<file path="config.mk">
export PLATFORM = ihp-sg13g2
export DESIGN_NAME = if0_fetch_ctrl
export DESIGN_NICKNAME = d
export VERILOG_FILES = /design/src/rtl/if0_fetch_ctrl.sv
export SDC_FILE = /design/constraint.sdc
export NUM_CORES = 1
export LEC_CHECK = 0
export BUFFER_PORTS_ARGS = -buffer_cell sg13g2_buf_4
export CORE_AREA = 18 18 130 133
export DETAILED_ROUTE_END_ITERATION = 12
export DIE_AREA = 0 0 148 151
export PLACE_DENSITY = 0.83
export SLEW_MARGIN = 10
export SYNTH_ARGS = -nofsm -noshare
export SYNTH_HDL_FRONTEND = slang
export SYNTH_SLANG_ARGS = --single-unit
</file>
<file path="constraint.sdc">
create_clock -name clk -period 1.9 [get_ports clk]
set_input_delay 0.285 -clock clk [delete_from_list [all_inputs] [get_ports clk]]
set_output_delay 0.285 -clock clk [all_outputs]
set_load 0.03 [all_outputs]
</file>
<file path="src/rtl/if0_fetch_ctrl.sv">
// IF0 fetch-PC sequencer: owns fetch_pc, issues one I-cache request per fetch block,
// arbitrates redirects (exception > branch > predictor) and parks fetch on IDLE.
module if0_fetch_ctrl #(
    parameter logic [31:0] RESET_PC    = 32'h1C00_0000,
    parameter int          FETCH_WIDTH = 2
) (
    input  logic        clk,
    input  logic        rst,
    input  logic        flush_excp,
    input  logic [31:0] excp_target,
    input  logic        flush_br,
    input  logic [31:0] br_target,
    input  logic        pred_taken,
    input  logic [31:0] pred_target,
    input  logic        idle_req,
    output logic        icache_req,
    output logic [31:0] icache_addr,
    input  logic        icache_addr_ok,
    output logic        icache_cancel,
    input  logic        if0_allowin,
    output logic        if0_readygo,
    output logic [31:0] fetch_pc,
    output logic [31:0] pc_next,
    output logic        flush
);

    localparam logic [31:0] BLK_BYTES = 32'(FETCH_WIDTH * 4);
    localparam logic [31:0] BLK_MASK  = BLK_BYTES - 32'd1;

    typedef enum logic [1:0] {
        ST_REQ  = 2'd0,
        ST_HOLD = 2'd1,
        ST_IDLE = 2'd2
    } state_t;

    state_t      state_reg;
    logic [31:0] fetch_pc_reg;
    logic        idle_pend_reg;

    logic        redirect;
    logic [31:0] redirect_target;
    logic [31:0] excp_pc;

    assign redirect = flush_excp | flush_br | pred_taken;
    assign flush    = flush_excp | flush_br;
    assign excp_pc  = excp_target & ~32'h3;

    always_comb begin
        redirect_target = pred_target & ~32'h3;
        if (flush_excp) begin
            redirect_target = excp_pc;
        end else if (flush_br) begin
            redirect_target = br_target & ~32'h3;
        end
    end

    assign fetch_pc    = fetch_pc_reg;
    assign icache_addr = fetch_pc_reg;
    assign pc_next     = (fetch_pc_reg & ~BLK_MASK) + BLK_BYTES;

    // Handshake outputs react to this cycle's redirects, so they are decoded from the
    // registered state; they are held low while reset is asserted.
    always_comb begin
        icache_req    = 1'b0;
        if0_readygo   = 1'b0;
        icache_cancel = 1'b0;
        if (!rst) begin
            case (state_reg)
                ST_REQ: begin
                    icache_req    = ~redirect;
                    // A block abandoned for IDLE is never handed to IF1.
                    if0_readygo   = icache_addr_ok & ~redirect & ~idle_req;
                    icache_cancel = icache_addr_ok & (redirect | idle_req);
                end
                ST_HOLD: begin
                    if0_readygo   = ~redirect;
                    icache_cancel = redirect;
                end
                default: begin
                end
            endcase
        end
    end

    always_ff @(posedge clk or posedge rst) begin
        if (rst) begin
            state_reg     <= ST_REQ;
            fetch_pc_reg  <= RESET_PC;
            idle_pend_reg <= 1'b0;
        end else begin
            case (state_reg)
                ST_REQ: begin
                    if (redirect) begin
                        fetch_pc_reg <= redirect_target;
                    end else if (idle_req) begin
                        state_reg <= ST_IDLE;
                    end else if (icache_addr_ok) begin
                        if (if0_allowin) begin
                            fetch_pc_reg <= pc_next;
                        end else begin
                            state_reg <= ST_HOLD;
                        end
                    end
                end
                ST_HOLD: begin
                    if (redirect) begin
                        fetch_pc_reg  <= redirect_target;
                        state_reg     <= ST_REQ;
                        idle_pend_reg <= 1'b0;
                    end else if (if0_allowin) begin
                        fetch_pc_reg  <= pc_next;
                        state_reg     <= (idle_req | idle_pend_reg) ? ST_IDLE : ST_REQ;
                        idle_pend_reg <= 1'b0;
                    end else begin
                        // IDLE pulse seen while the block waits; honour it after transfer.
                        idle_pend_reg <= idle_pend_reg | idle_req;
                    end
                end
                ST_IDLE: begin
                    if (flush_excp) begin
                        fetch_pc_reg <= excp_pc;
                        state_reg    <= ST_REQ;
                    end
                end
                default: begin
                    state_reg <= ST_REQ;
                end
            endcase
        end
    end

endmodule
</file>
-- Yosys cells after proc, flatten, opt, wreduce, memory -nomap -nowiden
Cells that the tools add are included.
- register bits after elaboration: 35
- latch bits: 0
- RAM bits: 0
- memory bits (read-only): 0
- input bits: 104
- output and inout bits: 100
- memories: 0
- $add $sub $neg: 1
- multipliers: 0
- div/mod/pow operators: 0
- magnitude comparators: 0
- equality and inequality tests: 9
- shift-type cells: 0
- multiplexer cells: 26
- bitwise logic cells: 9
- reductions and logical operators: 4
- operators with widths (operator ; count):
    $mux 32 ; 8
    $pmux 32 s3 ; 1
    $add 32x4->32 const B ; 1
    $mux 2 ; 8
    $ne 3x3->1 const B ; 5
    $mux 1 ; 6
    $pmux 2 s3 ; 1
    $reduce_and 5->1 ; 1
    $ne 2x2->1 const B ; 2
    $or 1x1->1 ; 4
    $pmux 1 s2 ; 2
    $reduce_and 4->1 ; 1
    $and 1x1->1 ; 3
    $reduce_bool 3->1 ; 1
    $eq 2x1->1 const B ; 1
    $eq 2x2->1 const B ; 1
    $logic_not 2->1 ; 1
    $not 1->1 ; 2

-- Logic depth before layout (Yosys ltp)
- word-level depth: 7
- depth in mapped cells: 10
- gate-level depth less buffers: 6

-- Worst setup path after synthesis
OpenSTA, ideal clock, no wires.
- path type: flip-flop to output port
- start: reg fetch_pc_reg[3] (netlist: fetch_pc[3])
- end: out pc_next[31]
- arrival: 1555 ps
- required time: 1615 ps
- setup slack: 60 ps
- cell stages (with the launch flop): 9
- path buffers: 3
- cells stage by stage: dfrbpq_1 -> buf_8 -> nand4_1 -> buf_4 -> or4_1 -> buf_4 -> nor3_2 -> nand4_1 -> xnor2_1
- word-level cells in the longest chain between the ends: 1
- RTL lines (element ; RTL line ; source):
    start, declared ; 37 ; logic [31:0] fetch_pc_reg;
    start signal, assigned ; 94 ; fetch_pc_reg <= redirect_target;
    start signal, assigned ; 99 ; fetch_pc_reg <= pc_next;
    start signal, assigned ; 107 ; fetch_pc_reg <= redirect_target;
    $add 32x4->32 ; 59 ; assign pc_next = (fetch_pc_reg & ~BLK_MASK) + BLK_BYTES;
    end, declared ; 23 ; output logic [31:0] pc_next,
No other way between the ends.

-- Worst setup path after layout
- start: reg fetch_pc_reg[23] (netlist: fetch_pc[23])
- end: out pc_next[27]
The elaborated chain is that of the path after synthesis.

==> out/summary.txt <==
Critical path origin: fetch_pc[23]$_DFFE_PP0P_
Max frequency: 550 MHz
Avg Synthesized Cell Area: 12.1 µm²
Final HPWL DP: 16.8 mm
Simple-Gate Fraction of Synth Area: 0.245
Synth area leaders: dfrbpq_1, o21ai_1, buf_1, nand2_1, xnor2_1
Final hold vios: 0
Worst endpoint data arrival time: 1.53 ns
Share of layout cells above drive strength 1: 0.321
TAP cells: 0
Static Leakage: 300 nW
Type of element capturing the critical path: output pin
Max-fanout violation count: 0
Worst slack at placement: 0.168 ns
Layout area overhead: 53.5%
Htree depth: 3
Crit path cell chain: nand4_1 > buf_1 > buf_1 > buf_1 > or3_1 > or3_1 > xnor2_1 > buf_4
Total power: 2.79 mW
Grt total ovfl: 0
Layout Nets: 806
Top-area cell type share of the netlist area: 0.278
Pwr/cell area: 313 nW/µm²
Number of top-level pins: 204
Clk sinks: 33
Worst-Margin Slew: 0.277 ns
Vias per Instance: 5.96
Top-count cell post-synth: o21ai_1
Hold Path Class: in -> reg
Fillers: 641
CTS tree: built
Final Slew Violations: 0
Max-cap violations: 0
Max Fanout on Critical Path: 7
Die Y: 151 µm
Final Critical Period: 1.82 ns
Critical path's slowest cell: dfrbpq_2
Crit start category: flip-flop
Synth cell count leaders: o21ai_1, buf_1, nand2_1
Rel. slew slack: 0.889
Most frequent CP cell: buf_1
XOR/XNOR Fraction of Synth Area: 0.0699
CTS clk-pin slew, worst paths: 0.04 ns
Clk_skew: 0.00313 ns
Compound-Gate Fraction of Synth Area: 0.258
Cell Area, Synth: 5820 µm²
WL final: 20.0 mm
Status: finished clean
Synthesis-stage register bit count: 33
WS Path Type: reg -> out
Post-DRT Antenna Nets: 0
First-pass GRT wire length: 29.4 mm
Main combinational cell family by area after synthesis: compound AO/OA/AOI/OAI gates
Final Cycle Share: 0.957
Leading area contributor after synthesis: dfrbpq_1
# rows: 30
Clk Latency, worst-skew pair: 0.23 ns
Detailed-route wire length per cell: 28.3 µm
Ys flop type: dfrbpq_1
CTS buffer count: 9
Die area: 22,300 µm²
Hold Crit Start: flush_excp
Register area share after synthesis: 0.278
Final-report setup violation count: 0
Cells after synthesis: 482
Inserted Diodes: 0
GPL Wtd Cong: 0.613
Critical path's top delay family: simple AND/OR/NAND/NOR gates
Maximum vdd ir drop: 3.33 mV
Remaining DRCs: 0
Starting DRT DRC Count: 390
Die Width: 148 µm
Initial antenna violation count: 0
Post-synthesis mux area share: 0.0218
Root Driver: buf_4
Total track usage: 0.119
Max clock buf depth: 2
Largest net degree at the start of global routing: 9
Starting Density: 0.460
Number of port buffers: 190
Max reg flops: 30
Total core area: 12,600 µm²
CP Buf/Inv Count: 4
Reg area: 1630 µm²
Footprint of the multi-input gates: 3520 µm²
Setup tns final: 0 ns
DR pass1 iterations: 5
Vias: 4,216
Vias in the first global route: 4,029
Final worst slack: 0.0820 ns
CP required: 1.62 ns
Synth cell types: 29
Worst r2r src: fetch_pc[14]$_DFFE_PP0P_
Largest stage delay on the critical path: 0.23 ns
Synth warnings: 1
path summary, 6_finish.rpt:
path	end	slack [ns]	cells past startpoint
max in group asynchronous	fetch_pc[31]$_DFFE_PP0P_	1.06	4
max	pc_next[27]	0.08	8
min in group asynchronous	fetch_pc[11]$_DFFE_PP0P_	0.41	2
min reg2reg	fetch_pc[14]$_DFFE_PP0P_	0.34	2
min	state_reg[1]$_DFFE_PP0P_	0.26	2
max reg2reg	fetch_pc[25]$_DFFE_PP0P_	0.33	8
layout by cell type, fill, tap and decap left out, types with 7 or more instances in the layout:
cell type	Yosys	layout
dfrbpq_2	0	9
nand3_1	11	11
buf_1	65	83
buf_4	2	200
inv_1	25	31
nor2_1	25	24
a21o_1	15	15
mux2_1	7	7
dfrbpq_1	33	24
nand2_1	45	44
nor2b_1	12	12
nand2b_1	18	18
nand4_1	7	7
xnor2_1	22	22
a21oi_1	29	29
o21ai_1	81	81
tielo	1	7
a22oi_1	22	22
cell families (layout without fill, tap and decap cells):
| family | after synthesis | count (layout) |
|---|---|---|
| and+or+nand+nor | 160 | 160 |
| AOI/OAI and AO/OA | 152 | 152 |
| buffers and inverters | 101 | 320 |
| muxes | 7 | 7 |
| xor gates and xnor gates | 28 | 28 |
| other | 1 | 7 |
| DFF | 33 | 33 |
where the power goes:
| group | internal, mW | switching [mW] | total (mW) |
|---|---|---|---|
| clock | 0.185 | 0.188 | 0.373 |
| combinational | 0.567 | 0.704 | 1.27 |
| sequential | 1.06 | 0.0848 | 1.15 |
layout make-up:
cell class              count  share of cell area
clock inverters             7             0.00427
multi-input cells         347               0.394
flip-flops and latches     33               0.183
tie cells                   7             0.00569
clock buffers               9              0.0146
repair buffers            279               0.383
inverters                  25              0.0154
timing repair:
item	CTS	global route
pin swaps	2	14
gates resized for setup	5	17
endpoints found under the setup margin	8	17
hold buffers	0	0
gates cloned	0	0
setup buffers	1	26
through the flow:
step / instances / utilization / hold WS [ns] / area, µm²
global route: 707 / 0.707 / 0.238 / 8930
finish: 707 / 0.707 / 0.257 / 8930
detailed placement: 664 / 0.671 / 0.338 / 8470
CTS: 681 / 0.687 / 0.250 / 8670
floorplan: 488 / - / 0.288 / 5860
global placement: 664 / 0.671 / 0.321 / 8470
metal layers:
layer / wire length [µm] / GRT usage / vias to the layer above
Metal2: 10100 / 0.317 / 1906
Metal3: 8700 / 0.178 / 217
Metal1: - / - / 2089
Metal5: 49 / 0 / -
Metal4: 1120 / 0.000213 / 4
Power figures use the tool's default switching activity.
